**config.mk**
```make
export PLATFORM = ihp-sg13g2
export DESIGN_NAME = instr_fetch_flat
export DESIGN_NICKNAME = d
export VERILOG_FILES = /design/src/rtl/instr_fetch_if.sv /design/src/rtl/instr_fetch.sv /design/src/flat_wrapper.sv
export SDC_FILE = /design/constraint.sdc
export NUM_CORES = 1
export LEC_CHECK = 0
export ABC_AREA = 1
export CAP_MARGIN = 20
export CORE_ASPECT_RATIO = 0.7
export CORE_MARGIN = 30
export CORE_UTILIZATION = 45
export CTS_BUF_LIST = sg13g2_buf_8
export CTS_CLUSTER_SIZE = 6
export DETAILED_ROUTE_END_ITERATION = 6
export DONT_BUFFER_PORTS = 1
export PLACE_DENSITY = 0.59
export SYNTH_ARGS = -nofsm -noshare
export SYNTH_HDL_FRONTEND = slang
export SYNTH_SLANG_ARGS = --single-unit
```
**constraint.sdc**
```tcl
create_clock -name CLK -period 3.25 [get_ports CLK]
set_input_delay 0.4875 -clock CLK [delete_from_list [all_inputs] [get_ports CLK]]
set_output_delay 0.4875 -clock CLK [all_outputs]
set_load 0.005 [all_outputs]
```
**src/rtl/instr_fetch_if.sv**
```systemverilog
// Fetch-unit bus: decode redirect/freeze, instruction memory port, and the decode output slot.
interface instr_fetch_if;
  logic [31:0] Alt_PC_IN;
  logic        Request_Alt_PC_IN;
  logic        WANT_FREEZE_IN;
  logic [31:0] IMem_Addr_OUT;
  logic        IMem_Req_OUT;
  logic        IMem_Ready_IN;
  logic [31:0] IMem_Data_IN;
  logic        IMem_Valid_IN;
  logic [31:0] Instr1_OUT;
  logic [31:0] Instr_PC_OUT;
  logic [31:0] Instr_PC_Plus4_OUT;
  logic        Instr_Valid_OUT;

  modport master (
    input  Alt_PC_IN, Request_Alt_PC_IN, WANT_FREEZE_IN,
    input  IMem_Ready_IN, IMem_Data_IN, IMem_Valid_IN,
    output IMem_Addr_OUT, IMem_Req_OUT,
    output Instr1_OUT, Instr_PC_OUT, Instr_PC_Plus4_OUT, Instr_Valid_OUT
  );

  modport slave (
    output Alt_PC_IN, Request_Alt_PC_IN, WANT_FREEZE_IN,
    output IMem_Ready_IN, IMem_Data_IN, IMem_Valid_IN,
    input  IMem_Addr_OUT, IMem_Req_OUT,
    input  Instr1_OUT, Instr_PC_OUT, Instr_PC_Plus4_OUT, Instr_Valid_OUT
  );
endinterface

```
**src/rtl/instr_fetch.sv**
```systemverilog
// Instruction fetch: 2-credit request stream, 2-entry response FIFO, redirect with in-flight drop.
// Optional FETCH_PERF_CNT_EN adds fetched/bubble performance counters.
module instr_fetch #(
  parameter logic [31:0] RESET_PC = 32'h00400000
) (
  input  logic          CLK,
  input  logic          RESET,
  instr_fetch_if.master bus
`ifdef FETCH_PERF_CNT_EN
  ,
  output logic [31:0]   Fetch_Count_OUT,
  output logic [31:0]   Bubble_Count_OUT
`endif
);

  logic [31:0]      fetch_pc;
  logic [1:0]       outst, fifo_cnt, drop_cnt;
  logic [1:0][31:0] fifo_instr, fifo_pc;
  logic             wr_ptr, rd_ptr, started;
  logic [31:0]      instr_q, pc_q, plus4_q;
  logic             valid_q;

  logic             redirect, freeze, pop, req, accept, rsp_live, rsp_keep;
  logic [2:0]       credit_used;
  logic [31:0]      rsp_pc;

  assign redirect = bus.Request_Alt_PC_IN;
  assign freeze   = bus.WANT_FREEZE_IN;
  assign pop      = !redirect && !freeze && (fifo_cnt != 2'd0);

  // The slot freed by a pop on this edge is credited now, so a 1-cycle memory streams without gaps.
  assign credit_used = {1'b0, outst} + {1'b0, fifo_cnt} - {2'b00, pop};
  assign req         = started && !redirect && (credit_used < 3'd2);
  assign accept      = req && bus.IMem_Ready_IN;

  assign rsp_live = bus.IMem_Valid_IN && (outst != 2'd0);
  assign rsp_keep = rsp_live && (drop_cnt == 2'd0) && !redirect;

  // Kept responses are in order and contiguous up to fetch_pc, so the oldest one sits outst words back.
  assign rsp_pc = fetch_pc - {28'd0, outst, 2'b00};

  always_ff @(posedge CLK or negedge RESET) begin
    if (!RESET) begin
      fetch_pc <= RESET_PC;
      outst    <= 2'd0;
      fifo_cnt <= 2'd0;
      drop_cnt <= 2'd0;
      wr_ptr   <= 1'b0;
      rd_ptr   <= 1'b0;
      started  <= 1'b0;
      valid_q  <= 1'b0;
      instr_q  <= '0;
      pc_q     <= '0;
      plus4_q  <= '0;
    end else begin
      started <= 1'b1;
      outst   <= outst + {1'b0, accept} - {1'b0, rsp_live};
      if (redirect) begin
        fetch_pc <= {bus.Alt_PC_IN[31:2], 2'b00};
        drop_cnt <= outst - {1'b0, rsp_live};
        fifo_cnt <= 2'd0;
        wr_ptr   <= 1'b0;
        rd_ptr   <= 1'b0;
        valid_q  <= 1'b0;
        instr_q  <= '0;
        pc_q     <= '0;
        plus4_q  <= '0;
      end else begin
        if (accept) fetch_pc <= fetch_pc + 32'd4;
        if (rsp_live && (drop_cnt != 2'd0)) drop_cnt <= drop_cnt - 2'd1;
        if (rsp_keep) wr_ptr <= ~wr_ptr;
        if (pop) rd_ptr <= ~rd_ptr;
        fifo_cnt <= fifo_cnt + {1'b0, rsp_keep} - {1'b0, pop};
        if (!freeze) begin
          valid_q <= pop;
          instr_q <= pop ? fifo_instr[rd_ptr] : '0;
          pc_q    <= pop ? fifo_pc[rd_ptr] : '0;
          plus4_q <= pop ? fifo_pc[rd_ptr] + 32'd4 : '0;
        end
      end
    end
  end

  always_ff @(posedge CLK) begin
    if (rsp_keep) begin
      fifo_instr[wr_ptr] <= bus.IMem_Data_IN;
      fifo_pc[wr_ptr]    <= rsp_pc;
    end
  end

`ifdef FETCH_PERF_CNT_EN
  always_ff @(posedge CLK or negedge RESET) begin
    if (!RESET) begin
      Fetch_Count_OUT  <= '0;
      Bubble_Count_OUT <= '0;
    end else begin
      if (pop) Fetch_Count_OUT <= Fetch_Count_OUT + 32'd1;
      if (!freeze && (redirect || fifo_cnt == 2'd0)) Bubble_Count_OUT <= Bubble_Count_OUT + 32'd1;
    end
  end
`endif

  assign bus.IMem_Addr_OUT      = fetch_pc;
  assign bus.IMem_Req_OUT       = req;
  assign bus.Instr1_OUT         = instr_q;
  assign bus.Instr_PC_OUT       = pc_q;
  assign bus.Instr_PC_Plus4_OUT = plus4_q;
  assign bus.Instr_Valid_OUT    = valid_q;

endmodule

```
**src/flat_wrapper.sv**
```systemverilog
// flat-port wrapper written by rule: the top's interface ports become plain ports
module instr_fetch_flat 
#(
  parameter logic [31:0] RESET_PC = 32'h00400000
)
  (CLK, RESET, bus_Alt_PC_IN, bus_Request_Alt_PC_IN, bus_WANT_FREEZE_IN, bus_IMem_Ready_IN, bus_IMem_Data_IN, bus_IMem_Valid_IN, bus_IMem_Addr_OUT, bus_IMem_Req_OUT, bus_Instr1_OUT, bus_Instr_PC_OUT, bus_Instr_PC_Plus4_OUT, bus_Instr_Valid_OUT);
  instr_fetch_if bus_i ();
  input  logic CLK;
  input  logic RESET;
  input wire logic [$bits(bus_i.Alt_PC_IN)-1:0] bus_Alt_PC_IN;
  input wire logic [$bits(bus_i.Request_Alt_PC_IN)-1:0] bus_Request_Alt_PC_IN;
  input wire logic [$bits(bus_i.WANT_FREEZE_IN)-1:0] bus_WANT_FREEZE_IN;
  input wire logic [$bits(bus_i.IMem_Ready_IN)-1:0] bus_IMem_Ready_IN;
  input wire logic [$bits(bus_i.IMem_Data_IN)-1:0] bus_IMem_Data_IN;
  input wire logic [$bits(bus_i.IMem_Valid_IN)-1:0] bus_IMem_Valid_IN;
  output wire logic [$bits(bus_i.IMem_Addr_OUT)-1:0] bus_IMem_Addr_OUT;
  output wire logic [$bits(bus_i.IMem_Req_OUT)-1:0] bus_IMem_Req_OUT;
  output wire logic [$bits(bus_i.Instr1_OUT)-1:0] bus_Instr1_OUT;
  output wire logic [$bits(bus_i.Instr_PC_OUT)-1:0] bus_Instr_PC_OUT;
  output wire logic [$bits(bus_i.Instr_PC_Plus4_OUT)-1:0] bus_Instr_PC_Plus4_OUT;
  output wire logic [$bits(bus_i.Instr_Valid_OUT)-1:0] bus_Instr_Valid_OUT;
  assign bus_i.Alt_PC_IN = bus_Alt_PC_IN;
  assign bus_i.Request_Alt_PC_IN = bus_Request_Alt_PC_IN;
  assign bus_i.WANT_FREEZE_IN = bus_WANT_FREEZE_IN;
  assign bus_i.IMem_Ready_IN = bus_IMem_Ready_IN;
  assign bus_i.IMem_Data_IN = bus_IMem_Data_IN;
  assign bus_i.IMem_Valid_IN = bus_IMem_Valid_IN;
  assign bus_IMem_Addr_OUT = bus_i.IMem_Addr_OUT;
  assign bus_IMem_Req_OUT = bus_i.IMem_Req_OUT;
  assign bus_Instr1_OUT = bus_i.Instr1_OUT;
  assign bus_Instr_PC_OUT = bus_i.Instr_PC_OUT;
  assign bus_Instr_PC_Plus4_OUT = bus_i.Instr_PC_Plus4_OUT;
  assign bus_Instr_Valid_OUT = bus_i.Instr_Valid_OUT;
  instr_fetch #(.RESET_PC(RESET_PC)) u_core (.CLK(CLK), .RESET(RESET), .bus(bus_i));
endmodule
```
==> results of run 1 <==
## timing repair
item,CTS,global route
hold endpoints to repair,0,0
setup buffers,0,2
hold buffers,0,0
endpoints found under the setup margin,0,7
## per-layer routing
layer / vias to the layer above / wire (um) / GRT usage / part of all wire
Metal5: - / 0 / 0 / 0
Metal4: 0 / 644 / 0.00142 / 0.014
Metal3: 64 / 22800 / 0.136 / 0.50
Metal2: 4047 / 22000 / 0.158 / 0.48
Metal1: 4913 / - / - / -
## kinds of logic after synthesis
| kind of cell | share of synthesized area |
|---|---|
| simple gates | 0.181 |
| flops | 0.566 |
| buf+inv | 0.0742 |
| compound gates | 0.118 |
| mux | 0.0401 |
| xor+xnor | 0.0203 |
| other cells | 0.000655 |
## metrics by stage
stage	total power [uW]	cells	worst slack [ns]
floorplan	6470	1507	0.866
global placement	6830	1516	0.409
detailed placement	6870	1516	0.345
CTS	9030	1574	0.307
global route	9390	1576	0.00690
finish	8970	1576	0.385
## worst paths after layout
path | cells past startpoint | start | end
worst max-delay path | 15 | u_core.bus.IMem_Addr_OUT[2] | u_core.bus.IMem_Addr_OUT[31]
worst min-delay path | 2 | u_core.drop_cnt[1] | u_core.drop_cnt[1]
worst max register to register | 15 | u_core.bus.IMem_Addr_OUT[2] | u_core.bus.IMem_Addr_OUT[31]
worst min register to register | 2 | u_core.drop_cnt[1] | u_core.drop_cnt[1]
max in group asynchronous | 0 | RESET | u_core.bus.Instr_PC_OUT[22]
min in group asynchronous | 0 | RESET | u_core.started
## Yosys cell counts (all sizes together)
| master | instances |
|---|---|
| nand4 | 15 |
| tiehi | 1 |
| inv | 179 |
| a21o | 7 |
| nor4 | 1 |
| tielo | 1 |
| nand3b | 4 |
| nand2b | 26 |
| nor3 | 17 |
| nor2 | 92 |
| nor2b | 23 |
| buf | 84 |
| and2 | 1 |
| and3 | 1 |
| a21oi | 46 |
| xnor2 | 27 |
| dfrbpq | 256 |
| a22oi | 21 |
| o21ai | 208 |
| nand3 | 55 |
| xor2 | 4 |
| and4 | 1 |
| mux2 | 49 |
| nand2 | 259 |
## power by group through the flow
stage	Sequential, uW	Combinational (uW)	Clock (uW)
after floorplan	5470	1010	0
after global placement	5570	1260	0
after detailed placement	5580	1290	0
after CTS	5540	1300	2190
after global routing	5580	1480	2320
final	5530	1280	2160
## sequential cells by signal, summed over array words and instances, names as in the netlist, 2 cells and up
signal                         flops
u_core.bus.Instr1_OUT             32
u_core.fifo_pc                    60
u_core.bus.Instr_PC_OUT           30
u_core.bus.Instr_PC_Plus4_OUT     30
u_core.drop_cnt                    2
u_core.fifo_cnt                    2
u_core.fifo_instr                 64
u_core.outst                       2
u_core.bus.IMem_Addr_OUT          30
## worst register-to-register path: stages (launching register included)
cell,delay [ns]
dfrbpq_1,0.29
nand3_1,0.26
nor3_2,0.16
nand4_1,0.19
nor3_2,0.17
nand4_1,0.27
nor3_2,0.20
nand4_1,0.23
nor3_2,0.21
nand4_1,0.16
buf_4,0.12
nor3_2,0.16
nand3_1,0.16
nand2b_2,0.05
nand3_1,0.07
nand2_1,0.04
## layout make-up
| type | instances | area [um2] |
|---|---|---|
| Fill cell | 2849 | 24600 |
| Sequential cell | 256 | 12500 |
| Multi-Input combinational cell | 857 | 7960 |
| Clock buffer | 57 | 1340 |
| Inverter | 179 | 974 |
| Tie cell | 131 | 951 |
| Timing Repair Buffer | 95 | 706 |
| Clock inverter | 1 | 7.26 |
## cells in the final DEF (no fill, tap or decap)
cell / count
a21oi_1: 46
nand2_2: 1
nor2b_2: 1
and2_1: 1
buf_1: 92
mux2_1: 49
xor2_1: 4
a22oi_1: 21
dfrbpq_1: 256
o21ai_1: 208
inv_1: 179
inv_2: 1
buf_8: 57
nand3b_1: 4
buf_2: 1
and3_1: 1
nand4_1: 15
tiehi: 125
nand3_1: 55
nor4_1: 1
a21o_1: 7
and4_1: 1
nand2b_2: 2
nor2_1: 91
buf_4: 2
nor2b_1: 22
xnor2_1: 27
nand2b_1: 24
nor3_1: 7
nand2_1: 258
nor3_2: 10
tielo: 6
nor2_2: 1
==> results.cfg, run 1 <==
[grt]
antenna_found_initial = 0
grt_max_degree = 133
track_usage = 0.0733
grt_pass1_wl_um = 68200
grt-ovfl-total = 0
first_global_vias = 9545

[final_layout]
final_area_mm2 = 0.0245
fin_util = 0.499
fin_nets = 1642
drive_gt1_frac = 0.0482
diodes = 0
area_growth_syn_to_layout_pct = 10.5

[synthesis]
seq_area_frac_synth = 0.566
netlist_instances = 1378
netlist_top_cells_area = dfrbpq_1 57%, o21ai_1 8.5%, nand2_1 8.4%
yosysTopAreaCellShare = 0.566
yosys.area.top_type = dfrbpq_1
avgSynthCellArea_um2 = 16.1
ys_ff_latch = 256
ys_types = 32
netlist_area_mm2 = 0.0222
synth_warnings = 1

[timing]
fin_skew_ns = 0.0129
drv_fanout = 0
finalHoldViolCount = 0
setup_tns_ns = 0
hold_ws_ns = 0.291
slew_violations = 0
finalCriticalPeriod_ns = 2.87
clock.fmax_mhz = 349
slew-limit-headroom = 0.813
rsz0062_at_grt = no
final-setup-viol-count = 0
fin_crit_sh = 0.882
tightest_slew_ns = 0.469

[pwr]
pwr-share-seq = 0.616
swShare = 0.212
intPower_uw = 7060
leakagePower_uw = 1.64
vdd_drop_max_v = 0.00524
p_comb_frac = 0.143
pwr_density_cell_mw_per_mm2 = 366
clock_power_share = 0.241
switchingPower_uw = 1900

[clock_network]
htreeDepth = 3
clockBufferDepth = 3
clock_latency_ns = 0.30
numCtsBuffers = 52
cts_tree = done
clk_pin_slew_ns = 0.03
cts.sinks = 256
cts_resized = 0
clock-root-buffer = buf_8

[floorplanning]
nWellTaps = 0
die_h_um = 246
start_util = 0.452
rows = 49
core_mm2 = 0.0491
num_io_pins = 200
die-area_mm2 = 0.0799
die_w_um = 325

[route]
viasPerCell = 5.73
ant_nets = 0
dr_total_vias = 9024
drt-initial-drc-count = 308
route.detailed.drc = 0
routed_wirelength_um = 45500
wl_per_cell_um = 28.9
drt_pass1_iterations = 4

[worst_setup_path]
path_cells = nand3_1 > nor3_2 > nand4_1 > nor3_2 > nand4_1 > nor3_2 > nand4_1 > nor3_2 > nand4_1 > buf_4 > nor3_2 > nand3_1 > nand2b_2 > nand3_1 > nand2_1
path_class = reg -> reg
critPathMaxFanout = 7
end_kind = flip-flop
r2r_slack_ns = 0.38
cpLargestDelayFamily = simple AND/OR/NAND/NOR gates
crit_required_ns = 3.43
critPathSlowestCell = dfrbpq_1
arrival_ns = 3.04
path_buf_inv = 1
worst_path_most_repeated_cell = nor3_2
crit_path_start_kind = flip-flop
critPathMaxStageDelay_ns = 0.29

[min_path]
hp-class = reg -> reg

[flow_run]
max-cap-violations = 0

[placed_design]
dp_hpwl_um = 35500
routabilityCongestion = 0.522
portBuffers = 0
dpl-instance-area_mm2 = 0.0231

[status]
status = finished, final reports clean
Power figures use the tool's default switching activity.
==> run 2: changes to the inputs <==
--- a/config.mk
+++ b/config.mk
@@ -8,7 +8,7 @@
 export ABC_AREA = 1
 export CAP_MARGIN = 20
 export CORE_ASPECT_RATIO = 0.7
-export CORE_MARGIN = 30
+export CORE_MARGIN = 20
 export CORE_UTILIZATION = 45
 export CTS_BUF_LIST = sg13g2_buf_8
 export CTS_CLUSTER_SIZE = 6
==> run 2 against run 1 <==
Effect of this change: register-to-register slack about the same; die area decreased by 14%; via count increased by 0.64%; critical path depth unchanged; sequential share of layout area about the same; largest power group unchanged; power about the same; fmax increased by 0.19%; hold slack improved by 0.0034 ns; combinational power about the same; non-clock buffer count increased by 3; design area about the same; critical path type unchanged.
==> results.cfg, run 2 (synthesis results as in run 1) <==
[timing]
finalHoldViolCount = 0
fin_crit_sh = 0.880
slew_violations = 0
fin_skew_ns = 0.0135
finalCriticalPeriod_ns = 2.86
rsz0062_at_grt = no
setup_tns_ns = 0
drv_fanout = 0
clock.fmax_mhz = 350
tightest_slew_ns = 0.432
final-setup-viol-count = 0
slew-limit-headroom = 0.828

[floorplanning]
die_h_um = 226
core_mm2 = 0.0481
nWellTaps = 0
rows = 48
die_w_um = 305
die-area_mm2 = 0.0689
start_util = 0.461
num_io_pins = 200

[placed_design]
dp_hpwl_um = 33500
dpl.cell_count = 1517
routabilityCongestion = 0.536
dpl-instance-area_mm2 = 0.0231
portBuffers = 0

[grt]
grt_pass1_wl_um = 66700
antenna_found_initial = 0
grt-ovfl-total = 0
grt_max_degree = 133
track_usage = 0.0826
first_global_vias = 9590

[worst_setup_path]
crit_path_start_kind = flip-flop
reg2reg_depth = 15
critPathMaxFanout = 7
path_class = reg -> reg
end_kind = flip-flop
crit_required_ns = 3.42
r2r-end = u_core.bus.IMem_Addr_OUT[31]
arrival_ns = 3.03
r2r_slack_ns = 0.39
reg2reg_from = u_core.bus.IMem_Addr_OUT[2]

[clock_network]
clk_pin_slew_ns = 0.03
cts_resized = 0
clock_latency_ns = 0.30
clockBufferDepth = 3
numCtsBuffers = 52
ctsHoldBuffers = 0
htreeDepth = 3
cts_tree = done
cts.sinks = 256
clock-root-buffer = buf_8

[route]
ant_nets = 0
wl_per_cell_um = 27.8
dr_total_vias = 9082
wl_metal2_um = 21400
routed_wirelength_um = 43800
drt-initial-drc-count = 329
wl_metal3_um = 22100
drt_pass1_iterations = 4
route.detailed.drc = 0
viasPerCell = 5.75
route.metal4.wl_um = 292

[min_path]
hp-class = reg -> reg
worstHoldStart = u_core.drop_cnt[1]
holdPathEnd = u_core.drop_cnt[1]
hold_depth = 2

[final_layout]
final_area_mm2 = 0.0245
largest_reg_flops = 64
final_common_cell = nand2_1
fin_util = 0.510
layout_common_cells = 258 x nand2_1, 256 x dfrbpq_1, 208 x o21ai_1
area_growth_syn_to_layout_pct = 10.6
fin_nets = 1645
drive_gt1_frac = 0.0494
fillCellCount = 2775
diodes = 0
regMostFlops = u_core.fifo_instr
finalNonFillerCells = 1579

[flow_run]
max-cap-violations = 0

[pwr]
vdd_drop_max_v = 0.00518
p_total_uw = 8970
pwr_density_cell_mw_per_mm2 = 366
leakagePower_uw = 1.58

[status]
status = finished, final reports clean
-- run 2: power breakdown --
part | total (uW) | internal [uW] | switching, uW
Sequential | 5520 | 5270 | 246
Combinational | 1280 | 504 | 776
Clock | 2170 | 1290 | 878
-- run 2: worst max-delay path: stages (launching register included) --
cell and delay (ns):
dfrbpq_1 0.28, nand3_1 0.24, nor3_2 0.17, nand4_1 0.18
nor3_2 0.17, nand4_1 0.27, nor3_2 0.19, nand4_1 0.12
buf_1 0.14, nor3_2 0.16, nand4_1 0.28, nor3_2 0.22
nand3_1 0.16, nand2b_2 0.05, nand3_1 0.07, nand2_1 0.04
-- run 2: how the worst max path moves through the flow --
stage	startpoint	endpoint	cells after the start
final	u_core.bus.IMem_Addr_OUT[2]	u_core.bus.IMem_Addr_OUT[31]	15
after global routing	u_core.rd_ptr	u_core.bus.Instr_PC_Plus4_OUT[28]	15
after global placement	u_core.rd_ptr	u_core.bus.Instr_PC_Plus4_OUT[28]	14
after floorplan	u_core.bus.IMem_Addr_OUT[2]	u_core.bus.IMem_Addr_OUT[31]	17
after CTS	u_core.rd_ptr	u_core.bus.Instr_PC_Plus4_OUT[28]	14
after detailed placement	u_core.rd_ptr	u_core.bus.Instr_PC_Plus4_OUT[28]	14
-- run 2: layout make-up --
cell class	count	area [um2]	share of cell area
Multi-Input combinational cell	857	7960	0.325
Sequential cell	256	12500	0.512
Inverter	179	974	0.0398
Tie cell	131	951	0.0388
Clock buffer	57	1340	0.0549
Timing Repair Buffer	98	726	0.0296
Clock inverter	1	7.26	0.000296
-- run 2: through the flow --
step | setup WS (ns) | hold WS [ns]
2_1_floorplan | 0.866 | 0.267
3_3_place_gp | 0.266 | 0.283
3_5_place_dp | 0.223 | 0.283
4_1_cts | 0.217 | 0.268
5_1_grt | 0.0262 | 0.257
6_report | 0.390 | 0.295
-- run 2: metal layers --
| layer | part of all wire | vias to the layer above | global-route usage |
|---|---|---|---|
| Metal5 | 0 | - | 0 |
| Metal4 | 0.0067 | 0 | 0 |
| Metal3 | 0.50 | 64 | 0.153 |
| Metal2 | 0.49 | 4105 | 0.180 |
| Metal1 | - | 4913 | - |
-- run 2: timing repair --
action	in CTS	in global routing
endpoints found under the setup margin	0	5
setup buffers	0	4
endpoints found under the hold margin	0	0
==> run 3: changes to the inputs <==
--- a/config.mk
+++ b/config.mk
@@ -7,6 +7,8 @@
 export LEC_CHECK = 0
 export ABC_AREA = 1
 export CAP_MARGIN = 20
+export CELL_PAD_IN_SITES_DETAIL_PLACEMENT = 0
+export CELL_PAD_IN_SITES_GLOBAL_PLACEMENT = 1
 export CORE_ASPECT_RATIO = 0.7
 export CORE_MARGIN = 20
 export CORE_UTILIZATION = 45
@@ -14,7 +16,7 @@
 export CTS_CLUSTER_SIZE = 6
 export DETAILED_ROUTE_END_ITERATION = 6
 export DONT_BUFFER_PORTS = 1
-export PLACE_DENSITY = 0.59
+export PLACE_DENSITY = 0.73
 export SYNTH_ARGS = -nofsm -noshare
 export SYNTH_HDL_FRONTEND = slang
 export SYNTH_SLANG_ARGS = --single-unit
==> constraint.sdc (replaced) <==
create_clock -name CLK -period 3.7 [get_ports CLK]
set_input_delay 0.555 -clock CLK [delete_from_list [all_inputs] [get_ports CLK]]
set_output_delay 0.555 -clock CLK [all_outputs]
set_load 0.005 [all_outputs]
==> run 3 against run 2 <==
Effect of this change: first-iteration DRC count is 30% lower; setup slack better by 0.24 ns; critical endpoint is now u_core.bus.Instr_PC_Plus4_OUT[28]; global-route usage decreased by 0.13 points; largest power group unchanged.
==> results.cfg, run 3 (synthesis results as in run 1) <==
[status]
status = finished, final reports clean

[route]
viasPerCell = 5.70
wl_per_cell_um = 27.4
routed_wirelength_um = 43000
drt_pass1_iterations = 4
dr_total_vias = 8945
route.detailed.drc = 0
drt-initial-drc-count = 229
ant_nets = 0

[final_layout]
largest_reg_flops = 64
final_common_cell = nand2_1
regMostFlops = u_core.fifo_instr
final_area_mm2 = 0.0244
fin_nets = 1635
fillCellCount = 2780
fin_util = 0.508
area_growth_syn_to_layout_pct = 10.2
diodes = 0
drive_gt1_frac = 0.0472
layout_common_cells = 258 x nand2_1, 256 x dfrbpq_1, 208 x o21ai_1

[pwr]
leakagePower_uw = 1.58
vdd_drop_max_v = 0.00527
pwr_density_cell_mw_per_mm2 = 322

[worst_setup_path]
critPathMaxStageDelay_ns = 0.29
end_kind = flip-flop
crit_path_start_kind = flip-flop
path_class = reg -> reg
critPathMaxFanout = 8
arrival_ns = 3.24
critPathSlowestCell = nand4_1
crit_required_ns = 3.87
path_cells = buf_1 > buf_1 > a21oi_1 > nor3_2 > nand4_1 > nor3_2 > nand4_1 > nor3_2 > nand4_1 > nor3_2 > nand4_1 > nor2_1 > nand2_1 > nand2b_1 > nand3_1

[timing]
setup_tns_ns = 0
slew_violations = 0
rsz0062_at_grt = no
slew-limit-headroom = 0.844
tightest_slew_ns = 0.392
drv_fanout = 0
fin_crit_sh = 0.830
finalCriticalPeriod_ns = 3.07
finalHoldViolCount = 0
worst_slack_ns = 0.628
fin_skew_ns = 0.0130
clock.fmax_mhz = 326
final-setup-viol-count = 0

[floorplanning]
nWellTaps = 0
core_mm2 = 0.0481
start_util = 0.461
die_h_um = 226
num_io_pins = 200
die_w_um = 305
die-area_mm2 = 0.0689
rows = 48

[clock_network]
clockBufferDepth = 3
clk_pin_slew_ns = 0.03
htreeDepth = 3
clock_latency_ns = 0.30
cts_resized = 0
cts_setup_buffers = 0
ctsHoldBuffers = 0
cts_tree = done
cts.sinks = 256
clock-root-buffer = buf_8
numCtsBuffers = 52

[placed_design]
portBuffers = 0
dp_hpwl_um = 33000
dpl-instance-area_mm2 = 0.0231
dp_slack_ns = 0.573
routabilityCongestion = 0.531

[grt]
antenna_found_initial = 0
track_usage = 0.0813
grt_pass1_wl_um = 65800
grt_max_degree = 133
grt-ovfl-total = 0
first_global_vias = 9400

[flow_run]
max-cap-violations = 0

[min_path]
hp-class = reg -> reg
-- run 3: path summary, 6_finish.rpt --
check,from,endpoint,slack (ns),cells past startpoint
max in group asynchronous,RESET,u_core.bus.Instr_PC_Plus4_OUT[27],3.17,0
setup / recovery,u_core.rd_ptr,u_core.bus.Instr_PC_Plus4_OUT[28],0.63,15
hold reg to reg,u_core.fifo_instr[56],u_core.fifo_instr[56],0.30,2
hold / removal,u_core.fifo_instr[56],u_core.fifo_instr[56],0.30,2
min in group asynchronous,RESET,u_core.bus.Instr1_OUT[29],0.38,0
setup reg to reg,u_core.rd_ptr,u_core.bus.Instr_PC_Plus4_OUT[28],0.63,15
-- run 3: area by class of cell --
| cell class | count | area, um2 | area share |
|---|---|---|---|
| Sequential cell | 256 | 12500 | 0.514 |
| Clock buffer | 57 | 1340 | 0.0551 |
| Clock inverter | 1 | 7.26 | 0.000297 |
| Inverter | 179 | 974 | 0.0399 |
| Tie cell | 131 | 951 | 0.0389 |
| Multi-Input combinational cell | 857 | 7960 | 0.326 |
| Timing Repair Buffer | 88 | 640 | 0.0262 |
-- run 3: worst max-delay path, delay by kind of cell (launching register included) --
family / cells / cell delay (ns)
buffers and inverters: 2 / 0.37
AO/OA/AOI/OAI: 1 / 0.20
flip-flops: 1 / 0.21
AND/OR/NAND/NOR: 12 / 2.17
-- run 3: metrics by stage --
| step | hold WS (ns) | power, uW | std cells |
|---|---|---|---|
| 6_report | 0.298 | 7850 | 1569 |
| 2_1_floorplan | 0.267 | 5690 | 1507 |
| 5_1_grt | 0.312 | 8230 | 1569 |
| 3_5_place_dp | 0.291 | 6010 | 1511 |
| 3_3_place_gp | 0.283 | 5980 | 1511 |
| 4_1_cts | 0.302 | 7910 | 1569 |
-- run 3: where the power goes --
| group | total (uW) | switching, uW | internal, uW |
|---|---|---|---|
| clock network | 1890 | 761 | 1130 |
| logic | 1120 | 677 | 440 |
| registers | 4840 | 211 | 4630 |
| total | 7850 | 1650 | 6200 |
-- run 3: per-layer routing --
layer	vias to the layer above	global-route usage	wire [um]
Metal5	-	0	0
Metal4	0	0	285
Metal3	54	0.149	21600
Metal2	4002	0.179	21100
Metal1	4889	-	-
